===== config.mk =====
export PLATFORM = ihp-sg13g2
export DESIGN_NAME = mux_rr_pipe
export DESIGN_NICKNAME = d
export VERILOG_FILES = /design/src/rtl/mux_rr_pipe_pkg.sv /design/src/rtl/mux_rr_pipe_rr_arbiter.sv /design/src/rtl/mux_rr_pipe.sv
export SDC_FILE = /design/constraint.sdc
export NUM_CORES = 1
export LEC_CHECK = 0
export CAP_MARGIN = 10
export CORE_MARGIN = 20
export CORE_UTILIZATION = 43
export CTS_CLUSTER_DIAMETER = 200
export DETAILED_ROUTE_END_ITERATION = 16
export DONT_BUFFER_PORTS = 1
export PLACE_DENSITY = 0.6
export SYNTH_ARGS = -nofsm -noshare
export SYNTH_HDL_FRONTEND = slang
export SYNTH_HIERARCHICAL = 1
export SYNTH_SLANG_ARGS = --single-unit

===== constraint.sdc =====
create_clock -name clk -period 1.5 [get_ports clk]
set_input_delay 0.3 -clock clk [delete_from_list [all_inputs] [get_ports clk]]
set_output_delay 0.3 -clock clk [all_outputs]
set_load 0.05 [all_outputs]

===== src/rtl/mux_rr_pipe_pkg.sv =====
// ============================================================================
// Module  : mux_pkg
// Brief   : Mode constants and width helper shared by the mux_rr_pipe slice.
// Revision: 1.0 - initial release
// ============================================================================
`default_nettype none

package mux_pkg;

    localparam int MUX_MODE_SEL = 0;
    localparam int MUX_MODE_RR  = 1;

    // Index width for n items; a single item still needs a 1-bit index.
    function automatic int clog2_min1(input int n);
        return (n <= 2) ? 1 : $clog2(n);
    endfunction

endpackage

`default_nettype wire


===== src/rtl/mux_rr_pipe_rr_arbiter.sv =====
// ============================================================================
// Module  : rr_arbiter
// Brief   : Round-robin request arbiter; search starts at ptr and wraps.
// Revision: 1.0 - initial release
// ============================================================================
`default_nettype none

module rr_arbiter
    import mux_pkg::*;
#(
    parameter  int CHANNELS = 4,
    localparam int SELW     = clog2_min1(CHANNELS)
) (
    input  logic                clk,
    input  logic                rst_n,
    input  logic [CHANNELS-1:0] req,
    input  logic                advance,
    output logic [SELW-1:0]     grant_idx,
    output logic                grant_vld
);

    logic [SELW-1:0] r_ptr;
    logic            w_hi_vld;
    logic            w_lo_vld;
    logic [SELW-1:0] w_hi_idx;
    logic [SELW-1:0] w_lo_idx;

    // Lowest requester at/above ptr wins; otherwise the lowest overall (wrap).
    always_comb begin
        w_hi_vld = 1'b0;
        w_lo_vld = 1'b0;
        w_hi_idx = '0;
        w_lo_idx = '0;
        for (int i = CHANNELS - 1; i >= 0; i--) begin
            if (req[i]) begin
                w_lo_vld = 1'b1;
                w_lo_idx = SELW'(i);
                if (SELW'(i) >= r_ptr) begin
                    w_hi_vld = 1'b1;
                    w_hi_idx = SELW'(i);
                end
            end
        end
    end

    assign grant_vld = w_lo_vld;
    assign grant_idx = w_hi_vld ? w_hi_idx : w_lo_idx;

    always_ff @(posedge clk or negedge rst_n) begin
        if (!rst_n) begin
            r_ptr <= '0;
        end else if (advance && grant_vld) begin
            r_ptr <= (grant_idx == SELW'(CHANNELS - 1)) ? '0 : grant_idx + 1'b1;
        end
    end

endmodule

`default_nettype wire


===== src/rtl/mux_rr_pipe.sv =====
// ============================================================================
// Module  : mux_rr_pipe
// Brief   : N-channel registered mux with valid/ready, select or round-robin.
// Revision: 1.0 - initial release
// ============================================================================
`default_nettype none

module mux_rr_pipe
    import mux_pkg::*;
#(
    parameter  int WIDTH    = 32,
    parameter  int CHANNELS = 4,
    parameter  int MODE     = MUX_MODE_SEL,
    localparam int SELW     = clog2_min1(CHANNELS)
) (
    input  logic                      clk,
    input  logic                      rst_n,
    input  logic [CHANNELS*WIDTH-1:0] in_data,
    input  logic [CHANNELS-1:0]       in_valid,
    output logic [CHANNELS-1:0]       in_ready,
    input  logic [SELW-1:0]           sel,
    output logic [WIDTH-1:0]          out_data,
    output logic [SELW-1:0]           out_chan,
    output logic                      out_valid,
    input  logic                      out_ready
);

    logic             w_load_en;
    logic             w_grant_vld;
    logic [SELW-1:0]  w_grant_idx;
    logic [WIDTH-1:0] w_grant_data;
    logic             w_unused_sel;

    logic             r_out_valid;
    logic [WIDTH-1:0] r_out_data;
    logic [SELW-1:0]  r_out_chan;

    assign w_load_en = !r_out_valid || out_ready;

    generate
        if (CHANNELS == 1) begin : g_single
            assign w_grant_vld  = in_valid[0];
            assign w_grant_idx  = '0;
            assign w_unused_sel = ^sel;
        end else if (MODE == MUX_MODE_RR) begin : g_rr
            rr_arbiter #(
                .CHANNELS (CHANNELS)
            ) u_arb (
                .clk       (clk),
                .rst_n     (rst_n),
                .req       (in_valid),
                .advance   (w_load_en),
                .grant_idx (w_grant_idx),
                .grant_vld (w_grant_vld)
            );
            assign w_unused_sel = ^sel;
        end else begin : g_sel
            // An out-of-range sel matches no channel and therefore never grants.
            always_comb begin
                w_grant_vld = 1'b0;
                for (int i = 0; i < CHANNELS; i++) begin
                    if (sel == SELW'(i)) begin
                        w_grant_vld = in_valid[i];
                    end
                end
            end
            assign w_grant_idx  = sel;
            assign w_unused_sel = 1'b0;
        end
    endgenerate

    always_comb begin
        w_grant_data = '0;
        for (int i = 0; i < CHANNELS; i++) begin
            if (w_grant_idx == SELW'(i)) begin
                w_grant_data = in_data[i*WIDTH +: WIDTH];
            end
        end
    end

    always_comb begin
        in_ready = '0;
        for (int i = 0; i < CHANNELS; i++) begin
            in_ready[i] = w_load_en && w_grant_vld && (w_grant_idx == SELW'(i));
        end
    end

    // Data and channel hold when the stage empties; only valid drops.
    always_ff @(posedge clk or negedge rst_n) begin
        if (!rst_n) begin
            r_out_valid <= 1'b0;
            r_out_data  <= '0;
            r_out_chan  <= '0;
        end else if (w_load_en) begin
            r_out_valid <= w_grant_vld;
            if (w_grant_vld) begin
                r_out_data <= w_grant_data;
                r_out_chan <= w_grant_idx;
            end
        end
    end

    assign out_valid = r_out_valid;
    assign out_data  = r_out_data;
    assign out_chan  = r_out_chan;

endmodule

`default_nettype wire


===== ihp-sg13g2_excerpts/config.mk =====
# Excerpt of ihp-sg13g2/config.mk
# The design's config.mk overrides what is set with ?=.
export DONT_USE_CELLS += \
sg13g2_lgcp_1 \
sg13g2_sighold \
sg13g2_slgcp_1 \
sg13g2_dfrbp_2
export CORE_MARGIN ?= 17.5
export PLACE_DENSITY ?= 0.65
export MIN_ROUTING_LAYER    ?= Metal2
export MAX_ROUTING_LAYER    ?= Metal5

===== ihp-sg13g2_excerpts/tech.lef =====
# Excerpt of ihp-sg13g2/lef/sg13g2_tech.lef
LAYER Metal2
  TYPE ROUTING ;
  DIRECTION VERTICAL ;
  PITCH 0.48 ;
  WIDTH 0.20 ;
END Metal2
LAYER Metal3
  TYPE ROUTING ;
  DIRECTION HORIZONTAL ;
  PITCH 0.42 ;
  WIDTH 0.20 ;
END Metal3
LAYER Metal4
  TYPE ROUTING ;
  DIRECTION VERTICAL ;
  PITCH 0.48 ;
  WIDTH 0.20 ;
END Metal4
LAYER Metal5
  TYPE ROUTING ;
  DIRECTION HORIZONTAL ;
  PITCH 0.42 ;
  WIDTH 0.20 ;
END Metal5
# Excerpt of ihp-sg13g2/lef/sg13g2_stdcell.lef
SITE CoreSite
  CLASS CORE ;
  SIZE 0.48 BY 3.78 ;
END CoreSite

===== ihp-sg13g2_excerpts/setRC.tcl =====
# Excerpt of ihp-sg13g2/setRC.tcl
# kohm/um and pF/um, for estimates until the routed wires are extracted.
set_layer_rc -layer Metal2 -resistance 2.53519E-03 -capacitance 1.69121E-04
set_layer_rc -layer Metal3 -resistance 1.54329E-03 -capacitance 1.82832E-04
set_layer_rc -layer Metal4 -resistance 6.31424E-04 -capacitance 1.66454E-04
set_layer_rc -layer Metal5 -resistance 6.84051E-04 -capacitance 8.57431E-05
set_wire_rc -signal -resistance 2.07259E-03 -capacitance 1.73072E-04
set_wire_rc -clock -resistance 2.48603E-03 -capacitance 1.44812E-04

===== ihp-sg13g2_excerpts/cells.lib =====
/* An excerpt, not the whole library; the values are those that the flow read. Cells: for some kinds
   of gate, the type with the most instances after synthesis (run 1). Some cells of the worst setup
   path after synthesis (run 1) are included. Delay tables are given for some arcs of that path. The
   other tables are samples, cut to their first index points. Everything else is left out. */
/* ihp-sg13g2/lib/sg13g2_stdcell_typ_1p20V_25C.lib */
library (sg13g2_stdcell_typ_1p20V_25C) {
  delay_model : table_lookup;
  capacitive_load_unit (1,pf);
  leakage_power_unit : "1pW";
  time_unit : "1ns";
  voltage_unit : "1V";
  input_threshold_pct_fall : 50;
  input_threshold_pct_rise : 50;
  nom_temperature : 25;
  nom_voltage : 1.2;
  output_threshold_pct_fall : 50;
  output_threshold_pct_rise : 50;
  slew_lower_threshold_pct_fall : 20;
  slew_lower_threshold_pct_rise : 20;
  slew_upper_threshold_pct_fall : 80;
  slew_upper_threshold_pct_rise : 80;
  operating_conditions (sg13g2_stdcell_typ_1p20V_25C) {
    process : 1;
    temperature : 25;
    voltage : 1.2;
  }
  lu_table_template (TIMING_DELAY_7x7ds1) {
    variable_1 : input_net_transition;
    variable_2 : total_output_net_capacitance;
  }
  power_lut_template (passive_POWER_7x1ds1) {
    variable_1 : input_transition_time;
  }
  cell (sg13g2_buf_16) {
    area : 45.36;
    pin (X) {
      direction : "output";
      function : "A";
      max_capacitance : 4.8;
      timing () {
        related_pin : "A";
        timing_sense : positive_unate;
        timing_type : combinational;
        cell_fall (TIMING_DELAY_7x7ds1) {
          index_1 ("0.0186, 0.0966, 0.174, 0.3294, 0.6408, 1.263, 2.5074");
          index_2 ("0.001, 0.3744, 0.624, 1.0368, 1.728, 2.88, 4.8");
          values ( \
            "0.0631229, 0.12956, 0.165312, 0.223308, 0.320019, 0.480939, 0.749005", \
            "0.100157, 0.167888, 0.203552, 0.261638, 0.358405, 0.519348, 0.78702", \
            "0.124746, 0.194519, 0.230303, 0.288416, 0.385101, 0.546034, 0.813954", \
            "0.160312, 0.234926, 0.270804, 0.328902, 0.425571, 0.586231, 0.854067", \
            "0.208986, 0.292811, 0.329244, 0.386726, 0.482565, 0.643289, 0.910704", \
            "0.26891, 0.367907, 0.406347, 0.464199, 0.560185, 0.719694, 0.985989", \
            "0.346639, 0.465055, 0.50836, 0.569306, 0.66554, 0.826143, 1.0922" \
          );
        }
      }
    }
    pin (A) {
      direction : "input";
      capacitance : 0.0170499;
    }
  }
  cell (sg13g2_buf_8) {
    area : 23.5872;
    cell_leakage_power : 692.69;
    pin (X) {
      direction : "output";
      function : "A";
      max_capacitance : 2.4;
    }
    pin (A) {
      direction : "input";
      capacitance : 0.00856578;
    }
  }
  cell (sg13g2_dfrbpq_1) {
    area : 48.9888;
    cell_leakage_power : 510.516;
    pin (Q) {
      direction : "output";
      function : "IQ";
      max_capacitance : 0.3;
    }
    pin (CLK) {
      direction : "input";
      capacitance : 0.00276968;
      internal_power () {
        rise_power (passive_POWER_7x1ds1) {
          index_1 ("0.0186, 0.0966");
          values ( \
            "0.0110468, 0.0106605" \
          );
        }
      }
    }
    pin (D) {
      direction : "input";
      capacitance : 0.00141962;
    }
    pin (RESET_B) {
      direction : "input";
      capacitance : 0.00508666;
    }
    ff (IQ,IQN) {
      clear : "RESET_B'";
      clocked_on : "CLK";
      next_state : "D";
    }
  }
  cell (sg13g2_mux2_1) {
    area : 18.144;
    cell_leakage_power : 246.339;
    pin (X) {
      direction : "output";
      function : "(!S*A0)+(S*A1)";
      max_capacitance : 0.3;
    }
    pin (A0) {
      direction : "input";
      capacitance : 0.00278055;
    }
    pin (A1) {
      direction : "input";
      capacitance : 0.00288461;
    }
    pin (S) {
      direction : "input";
      capacitance : 0.00505031;
    }
  }
  cell (sg13g2_nand3_1) {
    area : 9.072;
    pin (Y) {
      direction : "output";
      function : "!(A*B*C)";
      max_capacitance : 0.3;
      timing () {
        related_pin : "B";
        timing_sense : negative_unate;
        timing_type : combinational;
        cell_fall (TIMING_DELAY_7x7ds1) {
          index_1 ("0.0186, 0.0966, 0.174, 0.3294, 0.6408, 1.263, 2.5074");
          index_2 ("0.001, 0.0234, 0.039, 0.0648, 0.108, 0.18, 0.3");
          values ( \
            "0.0533148, 0.188643, 0.281644, 0.435409, 0.692412, 1.12095, 1.83511", \
            "0.0793009, 0.223065, 0.316535, 0.470481, 0.727995, 1.15692, 1.87092", \
            "0.0964369, 0.254611, 0.349713, 0.504202, 0.761771, 1.19054, 1.9057", \
            "0.119542, 0.308527, 0.411013, 0.569884, 0.82877, 1.25777, 1.97299", \
            "0.151558, 0.395689, 0.514605, 0.689952, 0.960926, 1.39386, 2.10871", \
            "0.19783, 0.52577, 0.675432, 0.886294, 1.19177, 1.65365, 2.38264", \
            "0.268195, 0.709684, 0.911292, 1.18024, 1.55747, 2.09096, 2.88425" \
          );
        }
      }
    }
    pin (A) {
      direction : "input";
      capacitance : 0.00287977;
    }
    pin (B) {
      direction : "input";
      capacitance : 0.00300949;
    }
    pin (C) {
      direction : "input";
      capacitance : 0.00297917;
    }
  }
  cell (sg13g2_nor2_1) {
    area : 7.2576;
    cell_leakage_power : 82.9235;
    pin (Y) {
      direction : "output";
      function : "!(A+B)";
      max_capacitance : 0.3;
      timing () {
        related_pin : "B";
        timing_sense : negative_unate;
        timing_type : combinational;
        cell_rise (TIMING_DELAY_7x7ds1) {
          index_1 ("0.0186, 0.0966, 0.174, 0.3294, 0.6408, 1.263, 2.5074");
          index_2 ("0.001, 0.0234, 0.039, 0.0648, 0.108, 0.18, 0.3");
          values ( \
            "0.0354437, 0.167884, 0.257977, 0.406183, 0.654438, 1.06774, 1.75696", \
            "0.0583183, 0.203188, 0.293381, 0.442158, 0.690831, 1.10461, 1.79402", \
            "0.0706742, 0.236449, 0.327929, 0.476635, 0.725244, 1.14, 1.82824", \
            "0.0875366, 0.294866, 0.395804, 0.54924, 0.798443, 1.21217, 1.90141", \
            "0.110238, 0.382659, 0.507416, 0.682432, 0.944948, 1.36212, 2.05097", \
            "0.139966, 0.503209, 0.664244, 0.885028, 1.19355, 1.64636, 2.34522", \
            "0.178398, 0.659607, 0.878351, 1.16965, 1.5666, 2.11326, 2.89652" \
          );
        }
      }
    }
    pin (A) {
      direction : "input";
      capacitance : 0.00304068;
    }
    pin (B) {
      direction : "input";
      capacitance : 0.00291906;
    }
  }
}

# Yosys cells after proc, flatten, opt, wreduce, memory -nomap -nowiden
# Cells that the tools add are included.
# classes
shift	0
multipliers	0
n_bitwise	0
reduce_logical	9
div	0
n_eq_ne	3
n_lt_le_gt_ge	0
addsub	0
muxes	8
# op_table
op	n
$mux 32	4
$logic_and 1x1->1	5
$eq 2x2->1 const B	2
$mux 1	4
$eq 2x1->1 const B	1
$logic_not 2->1	1
$reduce_and 2->1	1
$logic_not 1->1	1
$logic_or 1x1->1	1
# totals
ramBits	0
latchBits	0
n_memories	0
ff_bits	35
romBits	0
out_inout_bits	39

# Longest topological paths before layout
# Gate-level depths: netlist (run 1).
# logic_depth
ltp_word	7
ltp_mapped	6
depth_no_buf	4

# Worst setup path before layout (run 1)
# No wires, ideal clock.
# synth_path
kind	input to output
from	input port sel[1]
to	output port in_ready[0]
t_arrival_ns	1.015
path_slack_ns	0.185
path_buffers	1
required_time_ns	1.200
cell_stages	4
cell_sequence	buf_16 -> mux2_1 -> nand3_1 -> nor2_1
# synth_via
elab_chain_cells	7
elab_cells_between_ends	10
classes_between	3 x eq/ne; 4 x mux; 3 x reduce/logical
# synth_rtl
element	line	rtl
start, declared	mux_rr_pipe.sv:21	input logic [SELW-1:0] sel,
$logic_not 2->1	mux_rr_pipe.sv:62, mux_rr_pipe.sv:84	
$mux 1 (4 in a row)	mux_rr_pipe.sv:62	if (sel == SELW'(i)) begin
$logic_and 1x1->1	mux_rr_pipe.sv:84	in_ready[i] = w_load_en && w_grant_vld && (w_grant_idx == SELW'(i));
$logic_and 1x1->1 *	mux_rr_pipe.sv:84	
end, declared	mux_rr_pipe.sv:20	output logic [CHANNELS-1:0] in_ready,
# Mark *: on every way between the ends. The rest lies on a longest branch, timed or not.

# Worst setup path after layout (run 1)
# layout_path
from	register r_out_valid (netlist: out_valid)
to	output port in_ready[0]
# layout_via
elab_chain_cells	4
# layout_rtl
element	line	rtl
start, declared	mux_rr_pipe.sv:34	logic r_out_valid;
start signal, assigned	mux_rr_pipe.sv:95	r_out_valid <= w_grant_vld;
$logic_not 1->1	mux_rr_pipe.sv:38	assign w_load_en = !r_out_valid || out_ready;
$logic_or 1x1->1	mux_rr_pipe.sv:38	
$logic_and 1x1->1 (2 in a row)	mux_rr_pipe.sv:84	
# Every way passes these cells.

# The excerpt's cells in the synthesized netlist (run 1)
# synth_cell_usage
cell	n	total_area_um2
dfrbpq_1	35	1714.6
mux2_1	35	635.0
nor2_1	6	43.5
buf_8	3	70.8
buf_16	2	90.7
nand3_1	2	18.1
types not in the excerpt (10)	45	1344.5
all cells	128	3917.3

# Cell delays on the worst setup path before layout (run 1)
# No wires, ideal clock.
# synth_launch
kind	input to output
port_arrival_ns	0.3000
# synth_path_arcs
cell	arc	edges	in_slew_ns	output_load_pF	arc_delay_ns
buf_16	A->X	fall->fall	0.0000	0.0506	0.0631
mux2_1	S->X	fall->rise	0.0248	0.0061	0.1340
nand3_1	B->Y	rise->fall	0.0426	0.0140	0.1417
nor2_1	B->Y	fall->rise	0.1393	0.0500	0.3758
# synth_path_end
t_arrival_ns	1.0146
required_time_ns	1.2000
path_slack_ns	0.1854

==> metrics.cfg, run 1 <==
[global_route]
overflow=0
grt_util_metal3_pct=10.7
grtUsageTotal_pct=6.86
antenna_found_initial=0
grt_max_degree=39
grtUsagemetal2_pct=17.6
use_metal4_pct=0.0262
grt_pass1_vias=1350
grt_first_pass_wirelength_um=12600
busiest_layer=Metal2

[floorplan]
num_rows=24
taps=0
fp.dieW_um=135
die_area_um2=18300
die_h_um=135
core_area_um2=8620
ios=176
initial_core_util_pct=45.4

[power]
p_comb_share_pct=11.4
p_per_area_nw_per_um2=726
p_switching_uw=822
power_mw=2.86
seqPwrFrac_pct=72.9
p_leak_nw=322
p_int_mw=2.03
power_switching_share_pct=28.8
pwr-share-clk_pct=15.7
vdd_ir_drop_max_mv=5.40

[drt]
wl_per_cell_um=65.5
first_pass_iters=4
ant_nets=0
route.metal3.wl_um=4060
drt_iter0_drc=46
drt-total-wl_um=9230
dr_total_vias=1153
via_per_inst=8.18
wl_metal2_um=5080
dr_wl_metal4_um=96
drc=0

[worst_hold_path]
hp-class=primary input to asynchronous set/reset pin

[timing]
setup_violations=0
worstMarginPinSlew_ns=0.269
drv_fanout=0
slew_violations=0
rsz0062_at_grt=false
maxSlewHeadroom_pct=89.3
skew_ns=0.00283
hold_ws_ns=0.175
hold_viol=0
final.period_utilization_pct=87.1
min_period_ns=1.31
worst_slack_ns=0.194
fin_tns_setup_ns=0
timing.fmax_mhz=766

[layout]
final_util_pct=45.6
area_growth_pct=0.417
mostFrequentLayoutCells=35 x mux2_1, 35 x dfrbpq_1, 32 x mux4_1
antenna_cells=0
drive_gt1_share_pct=8.51
fin_area_um2=3930
nets=275
stdcell_count=141

[synthesis]
synth_area_um2=3920
syn_nets=265
synth_top_area_cell=dfrbpq_1
synth-seq-cells=35
postSynthAreaPerCell_um2=30.6
yosysWarnings=3
synth.distinct_cells=16
synth.top_cell.area_share_pct=43.8
ys_seq_area_share_pct=43.8
synth_area_leaders=dfrbpq_1 44%, mux4_1 31%, mux2_1 16%
postSynthCellCount=128

[setup_path]
rrSetupSlack_ns=0.40
slowest_stage=buf_1
crit_path_max_fanout=4
setup.worst_path.class=flop to primary output
crit_path_end_kind=primary output
path_cells=nand2b_1 -> nand3_1 -> nor2_1 -> buf_1
reg2reg_depth=5
start_kind=flop
critical_path_arrival_ns=1.01
critPathRequiredTime_ns=1.20
cpPeakStageDelay_ns=0.24

[place]
place_area_um2=3780
dp_cells=127
dp_slack_ns=0.184
hpwl_um=7790
gp_congestion=0.631
portBuffers=0

[cts]
cts_root_buf=buf_4
cts_num_sinks=35
clkTransAtPathRegs_ns=0.04
clock_latency_ns=0.22
htree_levels=3
cts_resized=0
postCtsSetupRepairBufs=0
cts_max_path_buffers=2
postCtsHoldBufs=0
cts_tree=done
numCtsBuffers=9

[status]
outcome=complete, no violations

[run]
maxCapViolCount=0

-- cells in the mapped netlist --
master / number
dfrbpq_1: 35
mux2_1: 35
mux4_1: 32
nor2_1: 6
buf_2: 3
buf_8: 3
buf_16: 2
inv_1: 2
nand2_1: 2
nand3_1: 2
buf_4: 1
dlygate4sd1_1: 1
dlygate4sd2_1: 1
nand2_2: 1
nand2b_1: 1
o21ai_1: 1
-- routing by layer --
metal   up-vias  part of all wire [%]
Metal1      600                     -
Metal2      535                    55
Metal3       18                    44
Metal4        0                   1.0
Metal5        -                     0
-- area by class of cell --
cell class | count | area (um^2)
Fill cell | 461 | 4690
Sequential cell | 35 | 1710
Timing Repair Buffer | 10 | 90.7
Clock buffer | 9 | 131
Multi-Input combinational cell | 80 | 1960
Inverter | 2 | 10.9
Clock inverter | 5 | 27.2
-- critical path, delay by kind of cell, from the launching register on --
family / cells / cell delay (ns)
flip-flops: 1 / 0.18
buffers and inverters: 1 / 0.24
AND/OR/NAND/NOR: 3 / 0.37
-- final timing paths --
| path | from | to |
|---|---|---|
| setup / recovery | out_valid | in_ready[0] |
| hold / removal | rst_n | out_data[29] |
| setup reg to reg | out_valid | out_data[3] |
| hold reg to reg | out_valid | out_valid |
| max in group asynchronous | rst_n | out_data[23] |
| min in group clk | sel[1] | out_chan[1] |
-- power groups by stage --
| stage | combinational [mW] | sequential (mW) | clock [mW] |
|---|---|---|---|
| 4_1_cts | 0.328 | 2.09 | 0.463 |
| 5_1_grt | 0.349 | 2.11 | 0.503 |
| 2_1_floorplan | 0.341 | 2.04 | 0 |
| 6_report | 0.325 | 2.08 | 0.450 |
| 3_5_place_dp | 0.330 | 2.10 | 0 |
| 3_3_place_gp | 0.318 | 2.10 | 0 |
-- logic make-up after synthesis --
kind of cell           after synthesis  synth area share (%)
multiplexers                        67                  47.3
AND/OR/NAND/NOR                     12                  2.45
buffers and inverters               13                  6.21
flip-flops                          35                  43.8
AO/OA/AOI/OAI                        1                 0.232
-- flip-flops by register name, indices dropped and copies added (netlist names) --
register,count
out_data,32
out_valid,1
out_chan,2
Note: power is estimated with default switching activity, not from simulation.
==> inputs of run 2 (changes only) <==
clock period = 1.4 ns   (was 1.5 ns; I/O delays follow)
==> run 2 against run 1 <==
  * Wire length decreased by 0.54%
  * Clock power increased by 6.0%
  * Non-clock buffer count increased by 2
  * Clock skew increased by 0.0017 ns
  * Utilization about the same
  * Highest routed layer unchanged
  * Register-to-register slack got worse by 0.13 ns
  * First-iteration DRC count increased by 28%
  * Sequential cell count unchanged
  * Critical path depth unchanged
==> metrics.cfg, run 2 (same netlist as run 1, synthesis figures left out) <==
[worst_hold_path]
hp-class=primary input to asynchronous set/reset pin

[drt]
wl_per_cell_um=64.2
dr_total_vias=1172
drc=0
ant_nets=0
via_per_inst=8.20
drt_iter0_drc=59
drt-total-wl_um=9180
first_pass_iters=4

[status]
outcome=complete, no violations

[place]
gp_congestion=0.642
dp_cells=129
hpwl_um=7720
portBuffers=0
place_area_um2=3770

[timing]
setup_violations=0
rsz0062_at_grt=false
slew_violations=0
min_period_ns=1.28
skew_ns=0.00457
maxSlewHeadroom_pct=88.9
timing.fmax_mhz=780
hold_ws_ns=0.156
final.period_utilization_pct=91.5
drv_fanout=0
worstMarginPinSlew_ns=0.278
fin_tns_setup_ns=0
hold_viol=0

[global_route]
overflow=0
grtUsageTotal_pct=6.73
antenna_found_initial=0
grt_max_degree=39
grt_first_pass_wirelength_um=12300
grt_pass1_vias=1336

[layout]
drive_gt1_share_pct=7.69
fillCellCount=473
stdcell_count=143
largest_register_ffs=32
fin_area_um2=3930
nets=277
antenna_cells=0
mostFrequentLayoutCells=35 x mux2_1, 35 x dfrbpq_1, 32 x mux4_1
area_growth_pct=0.370

[power]
vdd_ir_drop_max_mv=5.80
p_per_area_nw_per_um2=776
p_leak_nw=318

[cts]
cts_tree=done
cts_root_buf=buf_4
cts_num_sinks=35
clkTransAtPathRegs_ns=0.04
clock_latency_ns=0.22
postCtsSetupRepairBufs=0
cts_max_path_buffers=2
numCtsBuffers=9
cts_resized=0
postCtsHoldBufs=0
htree_levels=3

[floorplan]
taps=0
initial_core_util_pct=45.4
num_rows=24
die_h_um=135
ios=176
die_area_um2=18300
fp.dieW_um=135
core_area_um2=8620

[setup_path]
setup.worst_path.class=flop to primary output
crit_path_end_kind=primary output
start_kind=flop
crit_path_max_fanout=4
critPathRequiredTime_ns=1.12
critical_path_arrival_ns=1.00

[run]
maxCapViolCount=0

==> run 2: cell count changes in the layout (fill, tap and decap cells not counted) <==
cell / change
buf_1: +3
buf_8: -1
==> run 2: report_power, final <==
part | internal (mW) | switching [mW]
Sequential | 1.67 | 0.556
Clock | 0.246 | 0.231
Combinational | 0.256 | 0.0865
==> run 2: final timing paths <==
check | startpoint | to | slack (ns) | depth (start not counted)
min in group clk | sel[1] | out_chan[1] | 0.20 | 1
max in group asynchronous | rst_n | out_data[12] | 1.22 | 0
hold / removal | rst_n | out_data[29] | 0.16 | 0
setup reg to reg | out_valid | out_data[24] | 0.27 | 5
hold reg to reg | out_valid | out_valid | 0.35 | 2
setup / recovery | out_valid | in_ready[1] | 0.12 | 4
==> run 2: per-stage QoR <==
| step | power, mW | setup WS, ns | util, % |
|---|---|---|---|
| floorplan | 2.55 | 0.125 | - |
| CTS | 3.09 | 0.117 | 45.6 |
| finish | 3.05 | 0.118 | 45.6 |
| global route | 3.16 | 0.0310 | 45.6 |
| global placement | 2.59 | 0.135 | 43.8 |
| detailed placement | 2.60 | 0.0817 | 43.8 |
==> run 2: layout make-up <==
class	instances	area [um^2]	area share (%)
multi-input cells	80	1960	49.8
flip-flops and latches	35	1710	43.6
clock buffers	9	131	3.32
repair buffers	12	88.9	2.26
clock inverters	5	27.2	0.692
inverters	2	10.9	0.277
==> run 2: worst max-delay path, stage by stage, from the launching register on <==
cell      delay, ns
dfrbpq_1       0.19
nand2b_1       0.07
nand3_1        0.18
nor2_1         0.11
buf_1          0.23
==> run 2: per-layer routing <==
| metal | up-vias | track usage, % | wire length (um) |
|---|---|---|---|
| Metal4 | 0 | 0 | 89 |
| Metal5 | - | 0 | 0 |
| Metal3 | 12 | 10.3 | 3970 |
| Metal1 | 605 | - | - |
| Metal2 | 555 | 17.5 | 5130 |
==> inputs of run 3 (changes only) <==
--- a/constraint.sdc
+++ b/constraint.sdc
@@ -3,2 +3,2 @@
 set_output_delay 0.28 -clock clk [all_outputs]
-set_load 0.05 [all_outputs]
+set_load 0.02 [all_outputs]
==> run 3 against run 2 <==
  * Final cell count down 3.5%
  * Critical endpoint is now in_ready[3]
  * Hold slack gained 0.00065 ns
  * Highest routed layer unchanged
  * Critical path depth is 1 lower
  * Sequential power decreased by 12%
  * Clock power increased by 2%
  * Non-clock buffer count decreased by 5
  * Setup slack improved by 0.0013 ns
  * Maximum frequency increased by 0.10%
==> metrics.cfg, run 3 (same netlist as run 1, synthesis figures left out) <==
[drt]
dr_total_vias=1138
ant_nets=0
first_pass_iters=4
drt-total-wl_um=9300
drc=0
wl_per_cell_um=67.4
route.metal3.wl_um=3900
drt_iter0_drc=60
wl_metal2_um=5380
dr_wl_metal4_um=20
via_per_inst=8.25

[layout]
area_growth_pct=-0.510
mostFrequentLayoutCells=35 x mux2_1, 35 x dfrbpq_1, 32 x mux4_1
nets=272
final_util_pct=45.2
drive_gt1_share_pct=8.70
antenna_cells=0
largest_register_ffs=32

[setup_path]
reg2reg_depth=5
setup.worst_path.class=flop to primary output
critical_path_arrival_ns=1.00
crit_path_end_kind=primary output
critPathRequiredTime_ns=1.12
reg2reg_to=out_data[5]
crit_path_max_fanout=4
rrSetupSlack_ns=0.21
cp-startpoint=out_valid
timing.rr.start=out_valid
start_kind=flop
endpoint=in_ready[3]

[floorplan]
num_rows=24
die_area_um2=18300
core_area_um2=8620
taps=0
die_h_um=135
ios=176
fp.dieW_um=135
initial_core_util_pct=45.4

[place]
hpwl_um=7900
portBuffers=0
gp_congestion=0.651

[cts]
cts_max_path_buffers=2
cts_num_sinks=35
cts_resized=0
clkTransAtPathRegs_ns=0.04
cts_tree=done
postCtsSetupRepairBufs=0
numCtsBuffers=9
cts_root_buf=buf_4
htree_levels=3
clock_latency_ns=0.22
postCtsHoldBufs=0

[power]
vdd_ir_drop_max_mv=2.75
power_mw=2.78
p_per_area_nw_per_um2=713
p_leak_nw=324

[global_route]
grtUsageTotal_pct=6.73
grt_first_pass_wirelength_um=12300
overflow=0
grt_pass1_vias=1316
grt_max_degree=39
antenna_found_initial=0

[timing]
fin_tns_setup_ns=0
worstMarginPinSlew_ns=0.240
rsz0062_at_grt=false
slew_violations=0
setup_violations=0
hold_viol=0
final.period_utilization_pct=91.5
skew_ns=0.00328
drv_fanout=0
timing.fmax_mhz=781
maxSlewHeadroom_pct=90.4
min_period_ns=1.28

[status]
outcome=complete, no violations

[worst_hold_path]
hp-class=primary input to asynchronous set/reset pin

[run]
maxCapViolCount=0

-- run 3: cell count changes in the layout (fill, tap and decap cells not counted) --
cell   delta
buf_2     +1
buf_1     -6
-- run 3: stage by stage --
stage / area [um^2] / setup WS, ns / hold WS, ns / instances
6_report: 3900 / 0.120 / 0.157 / 138
5_1_grt: 3900 / 0.0395 / 0.148 / 138
4_1_cts: 3900 / 0.115 / 0.156 / 138
3_5_place_dp: 3740 / 0.112 / 0.363 / 124
3_3_place_gp: 3740 / 0.188 / 0.355 / 124
2_1_floorplan: 3920 / 0.254 / 0.326 / 128
-- run 3: worst min-delay path by stage --
stage | cells after the start | from | to | slack, ns
floorplan | 2 | out_chan[0] | out_chan[0] | 0.33
global placement | 2 | out_chan[0] | out_chan[0] | 0.36
detailed placement | 2 | out_chan[0] | out_chan[0] | 0.36
CTS | 0 | rst_n | out_data[0] | 0.16
global route | 0 | rst_n | out_data[29] | 0.15
finish | 0 | rst_n | out_data[0] | 0.16
-- run 3: power by group --
part	switching (mW)	internal, mW	total [mW]
combinational	0.0790	0.254	0.333
sequential	0.283	1.67	1.96
clock	0.241	0.246	0.487
total	0.603	2.17	2.78
-- run 3: critical path: stages (launching register included) --
cell and delay (ns):
dfrbpq_1 0.24, nand2b_1 0.10, nand3_1 0.19, nor2_1 0.26
-- run 3: area by class of cell --
cell class / count / area, um^2
clock inverter: 5 / 27.2
timing repair buffer: 7 / 54.4
clock buffer: 9 / 131
inverter: 2 / 10.9
fill: 459 / 4720
multi-input combinational: 80 / 1960
sequential: 35 / 1710
-- run 3: metal layers --
| layer | GRT usage, % | share of wire (%) | vias up |
|---|---|---|---|
| Metal5 | 0 | 0 | - |
| Metal1 | - | - | 590 |
| Metal2 | 17.9 | 58 | 540 |
| Metal4 | 0 | 0.21 | 0 |
| Metal3 | 9.97 | 42 | 8 |
